The PDK used here is ASAP7 with modified .lib files: the timing, capacitance and power values were changed, while the .lef, .gds and wire RC files are unchanged. All results below are for the modified .lib, and differ from what the original PDK gives.

--- config.mk ---
export PLATFORM = asap7
export DESIGN_NAME = muldiv_unit_flat
export DESIGN_NICKNAME = d
export VERILOG_FILES = /design/src/rtl/muldiv_unit_if.sv /design/src/rtl/muldiv_unit.sv /design/src/flat_wrapper.sv
export SDC_FILE = /design/constraint.sdc
export NUM_CORES = 1
export LEC_CHECK = 0
export BC_NLDM_LIB_FILES = /design/modified/asap7sc7p5t_AO_RVT_FF_nldm_211120.lib /design/modified/asap7sc7p5t_INVBUF_RVT_FF_nldm_220122.lib /design/modified/asap7sc7p5t_OA_RVT_FF_nldm_211120.lib /design/modified/asap7sc7p5t_SIMPLE_RVT_FF_nldm_211120.lib /design/modified/asap7sc7p5t_SEQ_RVT_FF_nldm_220123.lib
export BUFFER_PORTS_ARGS = -buffer_cell BUFx2_ASAP7_75t_R
export CAP_MARGIN = 5
export CORE_MARGIN = 1
export CORE_UTILIZATION = 25
export CORNER = BC
export DETAILED_ROUTE_END_ITERATION = 6
export PLACE_DENSITY = 0.52
export SYNTH_ARGS = -nofsm -noshare
export SYNTH_HDL_FRONTEND = slang
export SYNTH_SLANG_ARGS = --single-unit
--- constraint.sdc ---
# times in ps, capacitances in fF
create_clock -name clk -period 850 [get_ports clk]
set_input_delay 42.5 -clock clk [delete_from_list [all_inputs] [get_ports clk]]
set_output_delay 42.5 -clock clk [all_outputs]
set_load 2 [all_outputs]
--- src/rtl/muldiv_unit_if.sv ---
// Handshake and result bundle for muldiv_unit.
// master: requester side (drives start/op/a/b). slave: the unit itself.
interface muldiv_unit_if #(
  parameter int WIDTH = 32
);
  logic             start;
  logic [1:0]       op;
  logic [WIDTH-1:0] a;
  logic [WIDTH-1:0] b;
  logic             busy;
  logic             done;
  logic             err;
  logic [WIDTH-1:0] hi;
  logic [WIDTH-1:0] lo;

  modport master (
    output start, op, a, b,
    input  busy, done, err, hi, lo
  );

  modport slave (
    input  start, op, a, b,
    output busy, done, err, hi, lo
  );
endinterface

--- src/rtl/muldiv_unit.sv ---
// Iterative radix-2 multiply/divide unit.
// - op 00 MULT (signed), 01 MULTU, 10 DIV (signed), 11 DIVU.
// - Latency: done pulses WIDTH+1 edges after the accepting edge.
// - Operands are converted to magnitudes at accept.
// - A shared 2*WIDTH accumulator runs shift-add (multiply) or
//   restoring shift-subtract (divide). Signs are reapplied in FIN.
// - Optional feature: define MULDIV_DIVIDER_EN to build the divider.
//   Without it, divide ops complete with err=1 and leave hi/lo unchanged.
module muldiv_unit #(
  parameter int WIDTH = 32
) (
  input  logic        clk,
  input  logic        rst,
  muldiv_unit_if.slave bus
);

  localparam int                  CW       = $clog2(WIDTH) + 1;
  localparam logic [CW-1:0]       CNT_ZERO = {CW{1'b0}};
  localparam logic [CW-1:0]       CNT_ONE  = {{(CW-1){1'b0}}, 1'b1};
  localparam logic [CW-1:0]       CNT_LAST = CW'(WIDTH - 1);
  localparam logic [WIDTH-1:0]    ZERO_W   = {WIDTH{1'b0}};
  localparam logic [WIDTH-1:0]    ONES_W   = {WIDTH{1'b1}};
  localparam logic [WIDTH-1:0]    ONE_W    = {{(WIDTH-1){1'b0}}, 1'b1};
  localparam logic [2*WIDTH-1:0]  ONE_2W   = {{(2*WIDTH-1){1'b0}}, 1'b1};

  localparam logic [1:0] S_IDLE = 2'd0;
  localparam logic [1:0] S_CALC = 2'd1;
  localparam logic [1:0] S_FIN  = 2'd2;

  logic [1:0]         state_r;
  logic [CW-1:0]      cnt_r;
  logic               op_div_r;   // 1 = divide, 0 = multiply
  logic               a_neg_r;
  logic               b_neg_r;
  logic [WIDTH-1:0]   opnd_r;     // |a| for multiply, |b| for divide
  logic [2*WIDTH-1:0] acc_r;      // {upper, lower} working register
  logic               busy_r;
  logic               done_r;
  logic               err_r;
  logic [WIDTH-1:0]   hi_r;
  logic [WIDTH-1:0]   lo_r;

  logic               a_neg_s;
  logic               b_neg_s;
  logic [WIDTH-1:0]   mag_a_s;
  logic [WIDTH-1:0]   mag_b_s;
  logic [WIDTH:0]     sum_s;
  logic [2*WIDTH-1:0] acc_next_s;
  logic [2*WIDTH-1:0] prod_s;

`ifdef MULDIV_DIVIDER_EN
  logic               div0_r;
  logic [WIDTH:0]     shifted_s;
  logic [WIDTH-1:0]   quo_s;
  logic [WIDTH-1:0]   rem_s;
`endif

  // Two's complement negate, used for magnitude and sign correction.
  function automatic logic [WIDTH-1:0] neg_w(input logic [WIDTH-1:0] v);
    return ~v + ONE_W;
  endfunction

  // Operand sign flags and magnitudes at the accepting edge; op[0]=0 is signed.
  always_comb begin
    a_neg_s = ~bus.op[0] & bus.a[WIDTH-1];
    b_neg_s = ~bus.op[0] & bus.b[WIDTH-1];
    if (a_neg_s) begin
      mag_a_s = neg_w(bus.a);
    end else begin
      mag_a_s = bus.a;
    end
    if (b_neg_s) begin
      mag_b_s = neg_w(bus.b);
    end else begin
      mag_b_s = bus.b;
    end
  end

  // One radix-2 iteration of the selected operation.
  always_comb begin
    acc_next_s = acc_r;
    if (acc_r[0]) begin
      sum_s = {1'b0, acc_r[2*WIDTH-1:WIDTH]} + {1'b0, opnd_r};
    end else begin
      sum_s = {1'b0, acc_r[2*WIDTH-1:WIDTH]};
    end
`ifdef MULDIV_DIVIDER_EN
    shifted_s = acc_r[2*WIDTH-1:WIDTH-1];
`endif
    if (!op_div_r) begin
      // Shift-add: add multiplicand into upper half, shift right.
      acc_next_s = {sum_s, acc_r[WIDTH-1:1]};
    end else begin
`ifdef MULDIV_DIVIDER_EN
      // Restoring divide: {rem, quo} shifts left, subtract when it fits.
      if (shifted_s >= {1'b0, opnd_r}) begin
        acc_next_s = {WIDTH'(shifted_s - {1'b0, opnd_r}), acc_r[WIDTH-2:0], 1'b1};
      end else begin
        acc_next_s = {shifted_s[WIDTH-1:0], acc_r[WIDTH-2:0], 1'b0};
      end
`else
      acc_next_s = acc_r;
`endif
    end
  end

  // Sign correction of the finished accumulator.
  always_comb begin
    if (a_neg_r ^ b_neg_r) begin
      prod_s = ~acc_r + ONE_2W;
    end else begin
      prod_s = acc_r;
    end
`ifdef MULDIV_DIVIDER_EN
    if (div0_r) begin
      quo_s = ONES_W;
    end else if (a_neg_r ^ b_neg_r) begin
      quo_s = neg_w(acc_r[WIDTH-1:0]);
    end else begin
      quo_s = acc_r[WIDTH-1:0];
    end
    // Remainder follows the dividend sign; with b=0 this restores a.
    if (a_neg_r) begin
      rem_s = neg_w(acc_r[2*WIDTH-1:WIDTH]);
    end else begin
      rem_s = acc_r[2*WIDTH-1:WIDTH];
    end
`endif
  end

  // Control FSM, iteration counter, datapath and result registers.
  always_ff @(posedge clk) begin
    if (rst) begin
      state_r  <= S_IDLE;
      cnt_r    <= CNT_ZERO;
      op_div_r <= 1'b0;
      a_neg_r  <= 1'b0;
      b_neg_r  <= 1'b0;
      opnd_r   <= ZERO_W;
      acc_r    <= {ZERO_W, ZERO_W};
      busy_r   <= 1'b0;
      done_r   <= 1'b0;
      err_r    <= 1'b0;
      hi_r     <= ZERO_W;
      lo_r     <= ZERO_W;
`ifdef MULDIV_DIVIDER_EN
      div0_r   <= 1'b0;
`endif
    end else begin
      done_r <= 1'b0;
      case (state_r)
        S_IDLE: begin
          if (bus.start) begin
            op_div_r <= bus.op[1];
            a_neg_r  <= a_neg_s;
            b_neg_r  <= b_neg_s;
            cnt_r    <= CNT_ZERO;
            busy_r   <= 1'b1;
            state_r  <= S_CALC;
            if (bus.op[1]) begin
              opnd_r <= mag_b_s;
              acc_r  <= {ZERO_W, mag_a_s};
            end else begin
              opnd_r <= mag_a_s;
              acc_r  <= {ZERO_W, mag_b_s};
            end
`ifdef MULDIV_DIVIDER_EN
            div0_r <= (bus.b == ZERO_W);
`endif
          end else begin
            busy_r <= 1'b0;
          end
        end
        S_CALC: begin
          acc_r <= acc_next_s;
          cnt_r <= cnt_r + CNT_ONE;
          if (cnt_r == CNT_LAST) begin
            state_r <= S_FIN;
          end else begin
            state_r <= S_CALC;
          end
        end
        S_FIN: begin
          busy_r  <= 1'b0;
          done_r  <= 1'b1;
          state_r <= S_IDLE;
          if (!op_div_r) begin
            hi_r  <= prod_s[2*WIDTH-1:WIDTH];
            lo_r  <= prod_s[WIDTH-1:0];
            err_r <= 1'b0;
          end else begin
`ifdef MULDIV_DIVIDER_EN
            hi_r  <= rem_s;
            lo_r  <= quo_s;
            err_r <= div0_r;
`else
            err_r <= 1'b1;
`endif
          end
        end
        default: begin
          state_r <= S_IDLE;
          busy_r  <= 1'b0;
        end
      endcase
    end
  end

  assign bus.busy = busy_r;
  assign bus.done = done_r;
  assign bus.err  = err_r;
  assign bus.hi   = hi_r;
  assign bus.lo   = lo_r;

endmodule

--- src/flat_wrapper.sv ---
// flat-port wrapper written by rule: the top's interface ports become plain ports
module muldiv_unit_flat 
#(
  parameter int WIDTH = 32
)
  (clk, rst, bus_start, bus_op, bus_a, bus_b, bus_busy, bus_done, bus_err, bus_hi, bus_lo);
  muldiv_unit_if #(.WIDTH(WIDTH)) bus_i ();
  input  logic clk;
  input  logic rst;
  input wire logic [$bits(bus_i.start)-1:0] bus_start;
  input wire logic [$bits(bus_i.op)-1:0] bus_op;
  input wire logic [$bits(bus_i.a)-1:0] bus_a;
  input wire logic [$bits(bus_i.b)-1:0] bus_b;
  output wire logic [$bits(bus_i.busy)-1:0] bus_busy;
  output wire logic [$bits(bus_i.done)-1:0] bus_done;
  output wire logic [$bits(bus_i.err)-1:0] bus_err;
  output wire logic [$bits(bus_i.hi)-1:0] bus_hi;
  output wire logic [$bits(bus_i.lo)-1:0] bus_lo;
  assign bus_i.start = bus_start;
  assign bus_i.op = bus_op;
  assign bus_i.a = bus_a;
  assign bus_i.b = bus_b;
  assign bus_busy = bus_i.busy;
  assign bus_done = bus_i.done;
  assign bus_err = bus_i.err;
  assign bus_hi = bus_i.hi;
  assign bus_lo = bus_i.lo;
  muldiv_unit #(.WIDTH(WIDTH)) u_core (.clk(clk), .rst(rst), .bus(bus_i));
endmodule
--- asap7_excerpts/config.mk ---
# Excerpt of asap7/config.mk
# The design's config.mk overrides what is set with ?=.
export DONT_USE_CELLS          = *x1p*_ASAP7* *xp*_ASAP7*
export DONT_USE_CELLS          += SDF* ICG*
export IO_PLACER_H             ?= M4
export IO_PLACER_V             ?= M5
export MIN_ROUTING_LAYER       ?= M2
export MIN_CLK_ROUTING_LAYER   ?= M4
export MAX_ROUTING_LAYER       ?= M7
--- asap7_excerpts/tech.lef ---
# Excerpt of asap7/lef/asap7_tech_1x_201209.lef
LAYER M1
  TYPE ROUTING ;
  DIRECTION VERTICAL ;
  PITCH 0.036 ;
  WIDTH 0.018 ;
END M1
LAYER M2
  TYPE ROUTING ;
  DIRECTION HORIZONTAL ;
  WIDTH 0.018 ;
  PITCH 0.045 0.036 ;
END M2
LAYER M3
  TYPE ROUTING ;
  DIRECTION VERTICAL ;
  PITCH 0.036 ;
  WIDTH 0.018 ;
END M3
LAYER M4
  TYPE ROUTING ;
  DIRECTION HORIZONTAL ;
  PITCH 0.048 ;
  WIDTH 0.024 ;
END M4
LAYER M5
  TYPE ROUTING ;
  DIRECTION VERTICAL ;
  PITCH 0.048 ;
  WIDTH 0.024 ;
END M5
LAYER M6
  TYPE ROUTING ;
  DIRECTION HORIZONTAL ;
  PITCH 0.064 ;
  WIDTH 0.032 ;
END M6
LAYER M7
  TYPE ROUTING ;
  DIRECTION VERTICAL ;
  PITCH 0.064 ;
  WIDTH 0.032 ;
  TYPE ROUTING ;
  DIRECTION VERTICAL ;
END M7
# Excerpt of asap7/lef/asap7sc7p5t_28_R_1x_220121a.lef
SITE asap7sc7p5t
  CLASS CORE ;
  SIZE 0.054 BY 0.270 ;
END asap7sc7p5t
--- asap7_excerpts/setRC.tcl ---
# Excerpt of asap7/setRC.tcl
# kohm/um and fF/um, for estimates until the routed wires are extracted.
set_layer_rc -layer M2 -resistance 4.62311E-02 -capacitance 1.84542E-01
set_layer_rc -layer M3 -resistance 3.63251E-02 -capacitance 1.53955E-01
set_layer_rc -layer M4 -resistance 2.03083E-02 -capacitance 1.89434E-01
set_layer_rc -layer M5 -resistance 1.93005E-02 -capacitance 1.71593E-01
set_layer_rc -layer M6 -resistance 1.18619E-02 -capacitance 1.76146E-01
set_layer_rc -layer M7 -resistance 1.25311E-02 -capacitance 1.47030E-01
set_wire_rc -signal -resistance 3.23151E-02 -capacitance 1.73323E-01
set_wire_rc -clock -resistance 5.13971E-02 -capacitance 1.44549E-01
--- asap7_excerpts/modified/cells.lib ---
/* modified .lib (not the original values) */
/* An excerpt, not the whole library; the values are the modified ones that the flow read. It holds,
   for a selection of cell families, the type with the most total area after synthesis of the first
   run. Some cells of the worst setup path after synthesis of the first run are included. Delay
   tables are given for some arcs of that path, cut to the rows and columns near its slews and
   loads. Of an arc's conditions, only those that set its delay on the path are kept. The other
   tables are samples, cut to their first index points. All files have the units and conditions of
   the first. Everything else is left out. */
/* /design/modified/asap7sc7p5t_AO_RVT_FF_nldm_211120.lib (modified) */
library (asap7sc7p5t_AO_RVT_FF_nldm_211120) {
  delay_model : table_lookup;
  capacitive_load_unit (1,ff);
  leakage_power_unit : "1pW";
  time_unit : "1ps";
  voltage_unit : "1V";
  nom_voltage : 0.77;
  lu_table_template (delay_template_7x7_x1) {
    variable_1 : input_net_transition;
    variable_2 : total_output_net_capacitance;
  }
  cell (AO21x1_ASAP7_75t_R) {
    area : 0.08748;
    leakage_power () {
      value : 67.2524;
    }
    pin (Y) {
      direction : output;
      function : "(A1 * A2) + (B)";
      max_capacitance : 46.08;
      timing () {
        related_pin : "A1";
        timing_sense : positive_unate;
        timing_type : combinational;
        cell_rise (delay_template_7x7_x1) {
          index_1 ("5, 10");
          index_2 ("0.72, 1.44");
          values ( \
            "13.413, 15.8874", \
            "14.3681, 16.8465" \
          );
        }
      }
    }
    pin (A1) {
      direction : input;
      capacitance : 0.731609;
    }
    pin (A2) {
      direction : input;
      capacitance : 0.748324;
    }
    pin (B) {
      direction : input;
      capacitance : 0.748666;
    }
  }
}
/* /design/modified/asap7sc7p5t_INVBUF_RVT_FF_nldm_220122.lib (modified) */
library (asap7sc7p5t_INVBUF_RVT_FF_nldm_211120) {
  lu_table_template (delay_template_7x7_x1) {
    variable_1 : input_net_transition;
    variable_2 : total_output_net_capacitance;
  }
  cell (BUFx2_ASAP7_75t_R) {
    area : 0.0729;
    leakage_power () {
      value : 63.4944;
    }
    pin (Y) {
      direction : output;
      function : "A";
      max_capacitance : 92.16;
      timing () {
        related_pin : "A";
        timing_sense : positive_unate;
        timing_type : combinational;
        cell_rise (delay_template_7x7_x1) {
          index_1 ("10, 20, 40");
          index_2 ("2.88, 5.76, 11.52");
          values ( \
            "18.0165, 22.4483, 30.8276", \
            "20.9522, 25.3729, 33.751", \
            "25.0387, 29.474, 37.932" \
          );
        }
      }
    }
    pin (A) {
      direction : input;
      capacitance : 0.669369;
    }
  }
  cell (INVx1_ASAP7_75t_R) {
    area : 0.04374;
    leakage_power () {
      value : 32.29;
    }
    pin (Y) {
      direction : output;
      function : "!A";
      max_capacitance : 46.08;
      timing () {
        related_pin : "A";
        timing_sense : negative_unate;
        timing_type : combinational;
        cell_rise (delay_template_7x7_x1) {
          index_1 ("5, 10, 20");
          index_2 ("0.72, 1.44");
          values ( \
            "7.67061, 10.5873", \
            "9.85347, 13.0709", \
            "12.9426, 17.2164" \
          );
        }
      }
    }
    pin (A) {
      direction : input;
      capacitance : 0.799948;
    }
  }
}
/* /design/modified/asap7sc7p5t_OA_RVT_FF_nldm_211120.lib (modified) */
library (asap7sc7p5t_OA_RVT_FF_nldm_211120) {
  lu_table_template (delay_template_7x7_x1) {
    variable_1 : input_net_transition;
    variable_2 : total_output_net_capacitance;
  }
  power_lut_template (power_template_7x7_x1) {
    variable_1 : input_transition_time;
    variable_2 : total_output_net_capacitance;
  }
  cell (OA211x2_ASAP7_75t_R) {
    area : 0.11664;
    leakage_power () {
      value : 65.922;
    }
    pin (Y) {
      direction : output;
      function : "(A1 * B * C) + (A2 * B * C)";
      max_capacitance : 92.16;
      timing () {
        related_pin : "A1";
        timing_sense : positive_unate;
        timing_type : combinational;
        cell_fall (delay_template_7x7_x1) {
          index_1 ("10, 20");
          index_2 ("1.44, 2.88");
          values ( \
            "32.0333, 35.8662", \
            "34.9861, 38.7958" \
          );
        }
      }
      internal_power () {
        related_pin : "C";
        when : "(!A1 * A2 * B)";
        rise_power (power_template_7x7_x1) {
          index_1 ("5, 10, 20");
          index_2 ("1.44, 2.88");
          values ( \
            "0.191078, 0.196073", \
            "0.189306, 0.194132", \
            "0.187107, 0.191184" \
          );
        }
      }
    }
    pin (A1) {
      direction : input;
      capacitance : 0.708927;
    }
    pin (A2) {
      direction : input;
      capacitance : 0.747249;
    }
    pin (B) {
      direction : input;
      capacitance : 0.572492;
    }
    pin (C) {
      direction : input;
      capacitance : 0.585912;
    }
  }
}
/* /design/modified/asap7sc7p5t_SIMPLE_RVT_FF_nldm_211120.lib (modified) */
library (asap7sc7p5t_SIMPLE_RVT_FF_nldm_250407) {
  lu_table_template (delay_template_7x7) {
    variable_1 : input_net_transition;
    variable_2 : total_output_net_capacitance;
  }
  power_lut_template (power_template_7x7) {
    variable_1 : input_transition_time;
    variable_2 : total_output_net_capacitance;
  }
  cell (AND2x2_ASAP7_75t_R) {
    area : 0.08748;
    cell_leakage_power : 86.82;
    leakage_power () {
      value : 86.82;
    }
    pin (Y) {
      direction : output;
      function : "(A * B)";
      max_capacitance : 92.16;
    }
    pin (A) {
      direction : input;
      capacitance : 0.786083;
    }
    pin (B) {
      direction : input;
      capacitance : 0.802045;
    }
  }
  cell (AND4x1_ASAP7_75t_R) {
    area : 0.10206;
    pin (Y) {
      direction : output;
      function : "(A * B * C * D)";
      max_capacitance : 46.08;
      timing () {
        related_pin : "B";
        timing_sense : positive_unate;
        timing_type : combinational;
        cell_rise (delay_template_7x7) {
          index_1 ("10, 20, 40");
          index_2 ("2.88, 5.76");
          values ( \
            "29.2556, 37.7316", \
            "31.2381, 39.7126", \
            "34.56, 43.2024" \
          );
        }
      }
    }
    pin (A) {
      direction : input;
      capacitance : 0.91405;
    }
    pin (B) {
      direction : input;
      capacitance : 0.853264;
    }
    pin (C) {
      direction : input;
      capacitance : 0.850834;
    }
    pin (D) {
      direction : input;
      capacitance : 0.875778;
    }
  }
  cell (FAx1_ASAP7_75t_R) {
    area : 0.20412;
    pin (CON) {
      direction : output;
      function : "(!A * !B) + (!A * !CI) + (!B * !CI)";
      max_capacitance : 46.08;
      timing () {
        related_pin : "CI";
        timing_sense : negative_unate;
        timing_type : combinational;
        when : "(!A * B)";
        cell_rise (delay_template_7x7) {
          index_1 ("20, 40, 80");
          index_2 ("1.44, 2.88");
          values ( \
            "25.3712, 34.226", \
            "32.2104, 41.5919", \
            "41.8207, 53.9629" \
          );
        }
      }
    }
    pin (SN) {
      direction : output;
      function : "(A * B * !CI) + (A * !B * CI) + (!A * B * CI) + (!A * !B * !CI)";
      max_capacitance : 46.08;
    }
    pin (A) {
      direction : input;
      capacitance : 2.81973;
    }
    pin (B) {
      direction : input;
      capacitance : 3.09393;
    }
    pin (CI) {
      direction : input;
      capacitance : 2.27878;
    }
  }
  cell (MAJx2_ASAP7_75t_R) {
    area : 0.13122;
    cell_leakage_power : 132.383;
    leakage_power () {
      value : 132.383;
    }
    pin (Y) {
      direction : output;
      function : "(A * B) + (A * C) + (B * C)";
      max_capacitance : 92.16;
    }
    pin (A) {
      direction : input;
      capacitance : 0.910923;
    }
    pin (B) {
      direction : input;
      capacitance : 1.72597;
    }
    pin (C) {
      direction : input;
      capacitance : 1.48634;
    }
  }
  cell (NAND2x1_ASAP7_75t_R) {
    area : 0.08748;
    cell_leakage_power : 58.4182;
    leakage_power () {
      value : 58.4182;
    }
    pin (Y) {
      direction : output;
      function : "(!A) + (!B)";
      max_capacitance : 46.08;
      timing () {
        related_pin : "A";
        timing_sense : negative_unate;
        timing_type : combinational;
        cell_rise (delay_template_7x7) {
          index_1 ("5, 10, 20");
          index_2 ("0.72, 1.44, 2.88");
          values ( \
            "9.77122, 12.2941, 17.1981", \
            "11.8364, 14.3743, 19.3118", \
            "15.4908, 18.5105, 23.6426" \
          );
        }
      }
    }
    pin (A) {
      direction : input;
      capacitance : 1.23004;
    }
    pin (B) {
      direction : input;
      capacitance : 1.23183;
    }
  }
  cell (NOR2x1_ASAP7_75t_R) {
    area : 0.08748;
    cell_leakage_power : 34.8634;
    leakage_power () {
      value : 34.8634;
    }
    pin (Y) {
      direction : output;
      function : "(!A * !B)";
      max_capacitance : 46.08;
      timing () {
        related_pin : "A";
        timing_sense : negative_unate;
        timing_type : combinational;
        cell_fall (delay_template_7x7) {
          index_1 ("10, 20, 40");
          index_2 ("1.44, 2.88");
          values ( \
            "17.8813, 23.9086", \
            "22.7119, 29.378", \
            "29.3498, 38.0131" \
          );
        }
      }
    }
    pin (A) {
      direction : input;
      capacitance : 1.31822;
    }
    pin (B) {
      direction : input;
      capacitance : 1.33607;
    }
  }
  cell (OR3x1_ASAP7_75t_R) {
    area : 0.08748;
    cell_leakage_power : 44.4121;
    leakage_power () {
      value : 44.4121;
    }
    pin (Y) {
      direction : output;
      function : "(A) + (B) + (C)";
      max_capacitance : 46.08;
      timing () {
        related_pin : "A";
        timing_sense : positive_unate;
        timing_type : combinational;
        cell_rise (delay_template_7x7) {
          index_1 ("10, 20, 40, 80");
          index_2 ("2.88, 5.76");
          values ( \
            "22.945, 32.9888", \
            "25.5915, 35.6577", \
            "28.7625, 38.8722", \
            "32.5174, 42.6062" \
          );
        }
      }
    }
    pin (A) {
      direction : input;
      capacitance : 0.627547;
    }
    pin (B) {
      direction : input;
      capacitance : 0.58866;
    }
    pin (C) {
      direction : input;
      capacitance : 0.620417;
    }
  }
  cell (XNOR2x2_ASAP7_75t_R) {
    area : 0.16038;
    cell_leakage_power : 186.782;
    leakage_power () {
      value : 186.782;
    }
    pin (Y) {
      direction : output;
      function : "(A * B) + (!A * !B)";
      max_capacitance : 92.16;
      timing () {
        related_pin : "A";
        timing_sense : negative_unate;
        timing_type : combinational;
        when : "!B";
        cell_fall (delay_template_7x7) {
          index_1 ("5, 10, 20");
          index_2 ("1.44, 2.88");
          values ( \
            "39.7594, 43.9619", \
            "42.1282, 46.3282", \
            "46.0204, 50.202" \
          );
        }
      }
      internal_power () {
        related_pin : "B";
        rise_power (power_template_7x7) {
          index_1 ("5, 10, 20");
          index_2 ("1.44, 2.88, 5.76");
          values ( \
            "0.717506, 0.728829, 0.738438", \
            "0.710651, 0.721297, 0.731494", \
            "0.706496, 0.717354, 0.727647" \
          );
        }
      }
    }
    pin (A) {
      direction : input;
      capacitance : 1.47185;
    }
    pin (B) {
      direction : input;
      capacitance : 1.3795;
    }
  }
}
/* /design/modified/asap7sc7p5t_SEQ_RVT_FF_nldm_220123.lib (modified) */
library (asap7sc7p5t_SEQ_RVT_FF_nldm_220123) {
  lu_table_template (delay_template_7x7) {
    variable_1 : input_net_transition;
    variable_2 : total_output_net_capacitance;
  }
  power_lut_template (passive_power_template_7x1) {
    variable_1 : input_transition_time;
  }
  cell (DFFHQNx1_ASAP7_75t_R) {
    area : 0.2916;
    leakage_power () {
      value : 131.107;
    }
    pin (QN) {
      direction : output;
      function : "IQN";
      max_capacitance : 46.08;
      timing () {
        related_pin : "CLK";
        timing_sense : non_unate;
        timing_type : rising_edge;
        cell_rise (delay_template_7x7) {
          index_1 ("5, 10");
          index_2 ("0.72, 1.44");
          values ( \
            "42.1936, 46.3577", \
            "44.1598, 48.2741" \
          );
        }
      }
    }
    pin (CLK) {
      direction : input;
      capacitance : 0.621192;
      internal_power () {
        when : "(!D * !QN)";
        fall_power (passive_power_template_7x1) {
          index_1 ("5, 10, 20");
          values ( \
            "0.430663, 0.427187, 0.424093" \
          );
        }
      }
    }
    pin (D) {
      direction : input;
      capacitance : 0.739406;
    }
    ff (IQN,IQNN) {
      clocked_on : "CLK";
      next_state : "!D";
    }
  }
}
Results with the modified .lib:
# Use of the excerpt's cells after synthesis of the first run
synth_cell_usage:
  columns: ["cell_type", "count", "area_um2"]
  rows:
  - ["DFFHQNx1", 174, 50.738]
  - ["XNOR2x2", 113, 18.123]
  - ["OA211x2", 113, 13.180]
  - ["BUFx2", 164, 11.956]
  - ["AO21x1", 111, 9.710]
  - ["NAND2x1", 110, 9.623]
  - ["AND2x2", 106, 9.273]
  - ["OR3x1", 92, 8.048]
  - ["INVx1", 130, 5.686]
  - ["NOR2x1", 39, 3.412]
  - ["AND4x1", 30, 3.062]
  - ["MAJx2", 16, 2.100]
  - ["FAx1", 1, 0.204]
  - ["types not in the excerpt (28)", 531, 66.091]
  - ["total", 1730, 211.206]

# Slew, load and delay along the worst setup path after synthesis of the first run
# OpenSTA, ideal clock, no wires.
synth_launch:
  kind: "register -> register"
  launch_clk_at_ps: 0.0
synth_path_arcs:
  columns: ["cell_type", "pins", "edges", "in_slew_ps", "fanout", "load_fF", "cell_delay_ps", "t_out_ps"]
  rows:
  - ["DFFHQNx1", "CLK->QN", "rise->rise", 0.0, 1, 0.67, 39.9, 39.9]
  - ["BUFx2", "A->Y", "rise->rise", 15.3, 6, 6.89, 25.7, 65.6]
  - ["NOR2x1", "A->Y", "rise->fall", 25.3, 1, 2.28, 28.6, 94.2]
  - ["FAx1", "CI->CON", "fall->rise", 35.4, 2, 2.86, 39.8, 134.0]
  - ["MAJx2", "C->Y", "rise->rise", 59.3, 1, 1.48, 29.2, 163.2]
  - ["MAJx2", "C->Y", "rise->rise", 11.4, 4, 3.51, 25.6, 188.8]
  - ["OA211x2", "A1->Y", "rise->rise", 18.2, 4, 4.33, 38.7, 227.6]
  - ["OR3x1", "A->Y", "rise->rise", 25.7, 4, 4.59, 32.5, 260.0]
  - ["AND4x1", "B->Y", "rise->rise", 38.7, 3, 3.27, 35.5, 295.6]
  - ["OA31x2", "A2->Y", "rise->rise", 26.0, 2, 2.04, 36.1, 331.6]
  - ["XNOR2x2", "A->Y", "rise->fall", 15.9, 1, 0.71, 42.3, 374.0]
  - ["OA211x2", "A1->Y", "fall->fall", 11.3, 1, 0.74, 30.5, 404.5]
synth_path_end:
  arrival_ps: 404.5
  required_ps: 835.5
  path_slack_ps: 431.0

Results with the modified .lib:
==> flow_summary.yaml, run 1 <==
outcome:
  status: "finished clean"
setup_path:
  path_cells: "INVx1 -> OR3x1 -> NAND2x2 -> AND3x1 -> AOI21x1 -> OA211x2"
  start_kind: "flip-flop"
  cp_slowest_cell: "NAND2x2"
  path_buf_inv: 1
  cpLargestDelayFamily: "simple AND/OR/NAND/NOR gates"
  critPathCaptureType: "flip-flop"
  crit_fanout: 39
  cp.arrival_ps: 577
  cpPeakStageDelay_ps: 146
  required_ps: 915
  path_class: "reg2reg"
finish:
  multiInputGateArea_um2: 143
  nets: 1796
  fin_area_um2: 225
  antenna_cells: 0
  mostFrequentLayoutCell: "DFFHQNx1"
  drive_gt1_share_pct: 44.2
  seqCellArea_um2: 50.8
  nFillCells: 3775
  layout_common_cells: "DFFHQNx1, BUFx2, INVx1"
  syn_to_final_growth_pct: 6.54
yosys:
  synth.distinct_cells: 41
  synth-seq-cells: 174
  synth_compound_area_share_pct: 29.1
  synth_xor_area_share_pct: 13.4
  synth_area_um2: 211
  synthFlopType: "DFFHQNx1"
  synthSimpleGateAreaFrac_pct: 23.8
  synth_comb_area_leader: "compound AO/OA/AOI/OAI gates"
  syn_nets: 1800
  yosys.area_share.adder_pct: 1.09
  ys_warn_count: 1
  syn_inst: 1730
  syn_area_per_cell_um2: 0.122
  yosysSeqAreaShare_pct: 24.0
  synthArstFlopShare_pct: 0
clock_tree:
  hold_buffers: 0
  cts_sinks: 174
  root_buffer: "BUFx8"
  clkTransAtPathRegs_ps: 13
  cts_tree: "built"
  clk_path_buf_depth: 2
  insertion_delay_ps: 74
  cts_setup_buffers: 0
  h-tree-depth: 4
  cts_resized: 0
  cts_made_buffers: 17
global_routing:
  grt-ovfl-total: 0
  grt_first_pass_wirelength_um: 8390
  grt_max_degree: 75
  grt_pass1_vias: 13920
  grt_usage_pct: 7.05
sta:
  max_freq_mhz: 1960
  setup_slack_ps: 339
  setup_tns_ps: 0
  setup_violations: 0
  hold_ws_ps: 11.7
  final.period_utilization_pct: 60.2
  fin_skew_ps: 6.54
  slew_headroom_pct: 12.7
  worst_pin_slew_ps: 279
  period_minus_slack_ps: 511
  rsz0062_at_grt: "false"
  final-hold-violation-count: 0
  slew_viol_final: 0
die:
  core_um2: 838
  io_pins: 136
  initial_core_util_pct: 25.2
  rows: 107
  die_h_um: 31.1
  die_w_um: 31.1
  die_area_um2: 965
drt:
  antenna_left: 0
  drt_wl_total_um: 5790
  vias_per_cell: 8.06
  drtIter0Drc: 338
  firstDrtPassIters: 4
  drc_errors: 0
  post_drt_wl_per_cell_um: 2.88
  num_vias: 16182
placement:
  place_congestion: 0.592
  dp_slack_ps: 338
  io_buffer_count: 135
  dp_hpwl_um: 4490
  dpl_cell_area_um2: 218
min_path:
  holdCritPathClass: "in2reg"
run:
  drv_cap: 0
power:
  p_leak_nw: 129
  p_total_mw: 0.775
  power_per_cell_area_nw_per_um2: 3440
  worst_ir_drop_vdd_v: 0.00179
==> tightest hold or removal path, cell delays in order <==
cell and delay [ps]:
BUFx2 29, AO21x1 19, AOI21x1 7
==> registers in the layout, indices dropped and copies added, names as in the netlist <==
name / cells
u_core.acc_r: 64
u_core.bus.hi: 32
u_core.bus.lo: 32
u_core.opnd_r: 32
u_core.cnt_r: 6
u_core.state_r: 2
u_core.a_neg_r: 1
u_core.b_neg_r: 1
u_core.bus.busy: 1
u_core.bus.done: 1
u_core.bus.err: 1
u_core.op_div_r: 1
==> logic make-up after synthesis <==
logic type	Yosys count
buffers and inverters	298
and+or+nand+nor	546
DFF	174
xor gates and xnor gates	177
AOI/OAI and AO/OA	518
adders and majority gates	17
==> final timing paths <==
kind | startpoint | slack [ps] | cells past startpoint | endpoint
max | u_core.state_r[0] | 339 | 6 | u_core.acc_r[23]
max reg2reg | u_core.state_r[0] | 339 | 6 | u_core.acc_r[23]
min reg2reg | u_core.bus.hi[10] | 57 | 2 | u_core.bus.hi[10]
min | rst | 12 | 3 | u_core.bus.hi[19]
==> per-layer routing <==
metal	global-route usage (%)	vias up	routed length, um
M4	2.08	90	468
M1	-	6083	-
M7	0	-	0
M6	0	0	0
M5	1.44	0	107
M2	18.8	9179	2720
M3	12.2	830	2490
==> power by group <==
| part | leakage [nW] | internal [mW] | switching, mW |
|---|---|---|---|
| combinational | 99.4 | 0.0933 | 0.134 |
| clock | 5.08 | 0.151 | 0.166 |
| sequential | 24.8 | 0.193 | 0.0381 |
==> through the flow <==
stage               utilization [%]  instances
floorplan                         -       1730
global placement               26.0       1975
detailed placement             26.0       1975
CTS                            26.9       2007
global route                   26.9       2007
finish                         26.9       2007
==> cell usage after synthesis, types with 54 or more instances <==
master | number | area (um2)
INVx1 | 130 | 5.69
OR3x1 | 92 | 8.05
OAI21x1 | 54 | 6.30
BUFx2 | 164 | 12.0
XOR2x2 | 63 | 10.1
AND2x2 | 106 | 9.27
OA21x2 | 88 | 8.98
XNOR2x2 | 113 | 18.1
NAND2x1 | 110 | 9.62
DFFHQNx1 | 174 | 50.7
AND3x1 | 57 | 4.99
OA211x2 | 113 | 13.2
AO21x1 | 111 | 9.71
==> final cells by class <==
class                      count  share of cell area [%]
inverter                     130                    2.55
clock inverter                10                   0.609
multi-input combinational   1258                    63.4
clock buffer                  22                    2.66
timing repair buffer         145                    4.79
tap                          268                    3.47
sequential                   174                    22.6
Power figures use the tool's default switching activity.
==> inputs of run 2 (changes only) <==
- ABC_AREA: unset -> 1
- PLACE_DENSITY: 0.52 -> 0.53
- clock period: 850 -> 450 ps (I/O delays scaled with it)
Results with the modified .lib:
==> flow_summary.yaml, run 2 <==
setup_path:
  start_kind: "flip-flop"
  r2r-end: "u_core.acc_r[59]"
  crit_fanout: 7
  cp.arrival_ps: 431
  worstReg2RegStart: "u_core.acc_r[33]"
  rrSetupSlack_ps: 72
  path_class: "reg2reg"
  critPathCaptureType: "flip-flop"
  required_ps: 502
  ff2ff_path_depth: 11
finish:
  fin_util_pct: 27.5
  mostFrequentLayoutCell: "AO21x1"
  antenna_cells: 0
  nets: 2078
  largest_reg_flops: 64
  layout_common_cells: "AO21x1, AOI21x1, INVx1"
  syn_to_final_growth_pct: 9.00
  drive_gt1_share_pct: 35.3
  top_register: "u_core.acc_r"
drt:
  firstDrtPassIters: 4
  post_drt_wl_per_cell_um: 2.74
  drtIter0Drc: 264
  drt_wl_total_um: 6290
  vias_per_cell: 7.50
  drc_errors: 0
  num_vias: 17207
  antenna_left: 0
yosys:
  synth-seq-cells: 174
  netlist.area_leader.share_pct: 23.0
  yosys.area_share.adder_pct: 0.569
  syn_inst: 1917
  synth_common_cells: "AO21x1, INVx1, AOI21x1, DFFHQNx1, AND2x2"
  synth_compound_area_share_pct: 35.8
  synth_largest_area_cell: "DFFHQNx1"
  synthSimpleGateAreaFrac_pct: 22.8
  syn_nets: 1987
  synth_comb_area_leader: "compound AO/OA/AOI/OAI gates"
  synthMostInstantiatedCell: "AO21x1"
  synthFlopType: "DFFHQNx1"
  synth_xor_area_share_pct: 8.66
  syn_area_per_cell_um2: 0.115
  synthArstFlopShare_pct: 0
  yosysSeqAreaShare_pct: 23.0
  synth.distinct_cells: 48
  synth_area_um2: 220
  ys_warn_count: 1
  synth_top_cells_by_area: "DFFHQNx1, AO21x1, AOI21x1"
placement:
  io_buffer_count: 135
  place_congestion: 0.602
  dp_hpwl_um: 5070
  dp_slack_ps: 64.9
global_routing:
  grt_first_pass_wirelength_um: 9270
  grt_max_degree: 76
  grt-ovfl-total: 0
  grt_usage_pct: 7.51
  grt_pass1_vias: 15644
die:
  die_h_um: 31.7
  core_um2: 872
  rows: 109
  io_pins: 136
  initial_core_util_pct: 25.2
  die_w_um: 31.7
  die_area_um2: 1000
sta:
  period_minus_slack_ps: 378
  final-hold-violation-count: 0
  final.period_utilization_pct: 84.1
  rsz0062_at_grt: "false"
  setup_violations: 0
  fin_skew_ps: 6.66
  setup_slack_ps: 71.7
  slew_viol_final: 0
  worst_pin_slew_ps: 320
  hold_ws_ps: 4.76
  slew_headroom_pct: 0.0518
  setup_tns_ps: 0
  max_freq_mhz: 2640
clock_tree:
  root_buffer: "BUFx8"
  insertion_delay_ps: 73
  cts_made_buffers: 17
  clk_path_buf_depth: 2
  clkTransAtPathRegs_ps: 14
  cts_tree: "built"
  h-tree-depth: 4
  cts_sinks: 174
min_path:
  whs_endpoint: "u_core.opnd_r[30]"
  hp-start: "bus_a[30]"
  min_path_cells: 5
  holdCritPathClass: "in2reg"
run:
  drv_cap: 0
power:
  power_per_cell_area_nw_per_um2: 6650
  p_leak_nw: 137
  worst_ir_drop_vdd_v: 0.00389
outcome:
  status: "finished clean"
==> run 2: cell type report <==
class / instances / area (um2)
clock inverters: 12 / 1.82
well taps: 273 / 7.96
flip-flops and latches: 174 / 50.8
fillers: 4043 / 632
repair buffers: 188 / 14.3
clock buffers: 20 / 5.73
multi-input cells: 1410 / 149
inverters: 217 / 10.0
==> run 2: metal layers <==
metal / up-vias / routed length (um) / track usage, % / part of all wire (%)
M2: 9521 / 2700 / 18.5 / 43
M5: 0 / 139 / 1.43 / 2.2
M1: 6622 / - / - / -
M7: - / 0 / 0 / 0
M6: 0 / 0 / 0 / 0
M3: 939 / 2960 / 14.6 / 47
M4: 125 / 487 / 1.95 / 7.7
==> run 2: how the worst max path moves through the flow <==
| stage | startpoint | to | slack (ps) | cells past startpoint |
|---|---|---|---|---|
| CTS | u_core.acc_r[33] | u_core.acc_r[59] | 79 | 11 |
| floorplan | u_core.acc_r[32] | u_core.acc_r[59] | 113 | 12 |
| global route | u_core.acc_r[33] | u_core.acc_r[59] | 59 | 11 |
| global placement | bus_op[1] | u_core.op_div_r | 66 | 5 |
| detailed placement | bus_op[1] | u_core.op_div_r | 65 | 5 |
| finish | u_core.acc_r[33] | u_core.acc_r[59] | 72 | 11 |
==> run 2: through the flow <==
stage          instances  cell area, um2  total power, mW
6_report            2294             240             1.60
5_1_grt             2294             240             1.65
4_1_cts             2294             240             1.60
3_5_place_dp        2239             231            0.993
3_3_place_gp        2239             231            0.990
2_1_floorplan       1917             220            0.905
==> run 2: critical path: stages (launching register included) <==
cell      delay (ps)
DFFHQNx1          78
INVx1             48
FAx1              46
AOI21x1           16
NAND2x1           23
NAND2x1           23
NAND2x2           24
AOI21x1           23
NAND2x1           30
NAND3x1           16
AO31x2            18
AOI21x1            9
==> run 2: cell families (layout without fill, tap and decap cells) <==
| logic type | Yosys count | in the layout |
|---|---|---|
| AND/OR/NAND/NOR | 538 | 538 |
| adder cells (fa/ha/maj) | 9 | 9 |
| buffers and inverters | 333 | 437 |
| AO/OA/AOI/OAI | 745 | 745 |
| flip-flops | 174 | 174 |
| XOR/XNOR | 118 | 118 |
==> run 2: timing repair <==
item | CTS | global route
hold buffers | 23 | 0
setup buffers | 0 | 0
gates resized for setup | 0 | 0
endpoints found under the hold margin | 23 | 0
==> run 2: power breakdown <==
| group | internal [mW] | leakage [nW] | total, mW | switching [mW] |
|---|---|---|---|---|
| sequential | 0.367 | 24.8 | 0.430 | 0.0638 |
| clock | 0.277 | 5.17 | 0.607 | 0.330 |
| combinational | 0.206 | 107 | 0.560 | 0.354 |
==> inputs of run 3 (changes only) <==
- ABC_AREA: 1 -> 0
- PLACE_DENSITY: 0.53 -> 0.54
- clock period: 450 -> 303 ps (I/O delays scaled with it)
Results with the modified .lib:
==> flow_summary.yaml, run 3 (synthesis results as in run 1) <==
finish:
  mostFrequentLayoutCell: "BUFx3"
  syn_to_final_growth_pct: 23.4
  layout_common_cells: "BUFx3, DFFHQNx1, BUFx2"
  top_register: "u_core.acc_r"
  largest_reg_flops: 64
  antenna_cells: 0
  drive_gt1_share_pct: 55.8
  nets: 2155
clock_tree:
  h-tree-depth: 4
  cts_sinks: 174
  cts_made_buffers: 17
  insertion_delay_ps: 76
  root_buffer: "BUFx8"
  clkTransAtPathRegs_ps: 13
  cts_tree: "built"
  clk_path_buf_depth: 2
power:
  p_int_mw: 1.32
  power_per_cell_area_nw_per_um2: 8920
  power_frac_seq_pct: 24.8
  p_sw_share_pct: 43.4
  p_total_mw: 2.33
  comb_power_share_pct: 36.6
  clock_power_share_pct: 38.7
  worst_ir_drop_vdd_v: 0.00380
  p_leak_nw: 163
  power_switching_mw: 1.01
global_routing:
  grt_max_degree: 63
  grt-ovfl-total: 0
  grt_pass1_vias: 15613
  grt_usage_pct: 7.79
  grt_first_pass_wirelength_um: 9210
outcome:
  violations: "negative setup slack"
  status: "finished with violations"
sta:
  worst_pin_slew_ps: 235
  slew_headroom_pct: 26.5
  setup_slack_ps: -79.9
  rsz0062_at_grt: "true"
  setup_violations: 59
  setup_tns_ps: -2497
  max_freq_mhz: 2610
  slew_viol_final: 0
  final-hold-violation-count: 0
  final.period_utilization_pct: 126
  fin_skew_ps: 10.7
  period_minus_slack_ps: 383
setup_path:
  start_kind: "flip-flop"
  critical_path.most_common_cell: "MAJx2"
  cp.arrival_ps: 436
  path_class: "reg2reg"
  path_cells: "NOR2x2 -> FAx1 -> MAJx2 -> MAJx2 -> OA21x2 -> OA211x2 -> OR4x1 -> AND4x1 -> OR5x1 -> NAND3x1"
  cp_slowest_cell: "DFFHQNx1"
  cpPeakStageDelay_ps: 58
  crit_fanout: 5
  critPathCaptureType: "flip-flop"
  required_ps: 356
  rrSetupSlack_ps: -80
drt:
  drtIter0Drc: 344
  post_drt_wl_per_cell_um: 2.67
  num_vias: 17516
  firstDrtPassIters: 6
  antenna_left: 0
  drc_errors: 0
  drt_wl_total_um: 6310
  vias_per_cell: 7.40
placement:
  place_congestion: 0.605
  dp_hpwl_um: 5150
  io_buffer_count: 135
die:
  core_um2: 838
  die_h_um: 31.1
  die_w_um: 31.1
  die_area_um2: 965
  initial_core_util_pct: 25.2
  rows: 107
  io_pins: 136
run:
  drv_cap: 0
min_path:
  holdCritPathClass: "in2reg"
run 3: cell types whose count changed in the layout (fill, tap and decap cells not counted), sizes merged, moves of 46 or more:
cell	before	now
NOR2	85	39
OR3	4	92
OA211	7	113
OA21	134	88
AO21	312	112
XNOR2	20	114
INV	226	138
BUF	208	527
AOI21	195	22
run 3: power by group through the flow:
| stage | clock network, mW | logic [mW] | registers [mW] |
|---|---|---|---|
| finish | 0.899 | 0.850 | 0.576 |
| global route | 0.942 | 0.883 | 0.578 |
| CTS | 0.912 | 0.844 | 0.576 |
| detailed placement | 0 | 0.828 | 0.591 |
| global placement | 0 | 0.823 | 0.591 |
| floorplan | 0 | 0.606 | 0.590 |
run 3: worst paths after layout:
path              depth (start not counted)                 to        startpoint
setup / recovery                         10   u_core.acc_r[61]  u_core.acc_r[32]
hold / removal                            4  u_core.opnd_r[20]         bus_b[20]
setup reg to reg                         10   u_core.acc_r[61]  u_core.acc_r[32]
hold reg to reg                           1  u_core.state_r[1]   u_core.cnt_r[5]
run 3: worst max-delay path, delay by kind of cell, from the launching register on:
family	cells	cell delay (ps)
AND/OR/NAND/NOR	5	148
adder cells (fa/ha/maj)	3	87
flip-flops	1	58
AO/OA/AOI/OAI	2	67
run 3: timing repair:
action,CTS,global route
setup buffers,20,8
hold endpoints to repair,20,0
hold buffers,11,0
setup endpoints to repair,63,63
pin swaps,51,32
gates resized for setup,17,18
run 3: cell type report:
class / instances / area, um2
flip-flops and latches: 174 / 50.9
repair buffers: 504 / 43.5
clock buffers: 23 / 6.11
inverters: 130 / 5.80
clock inverters: 9 / 1.14
well taps: 268 / 7.81
fillers: 3855 / 577
multi-input cells: 1258 / 145
run 3: routing by layer:
layer  global-route usage (%)  wire length (um)
M7                          0                 0
M5                       1.28                90
M3                       14.0              2730
M4                       3.13               697
M2                       19.7              2790
M6                          0                 0
run 3: metrics by stage:
step / hold slack (ps) / util, % / cells / setup slack [ps] / area, um2
global placement: 56.5 / 29.7 / 2298 / -85.5 / 249
finish: 6.56 / 31.1 / 2366 / -79.9 / 261
global route: 1.11 / 31.1 / 2366 / -88.4 / 261
floorplan: 43.6 / - / 1730 / -91.5 / 213
detailed placement: 57.4 / 29.7 / 2298 / -85.5 / 249
CTS: 0.0411 / 31.0 / 2361 / -77.2 / 260
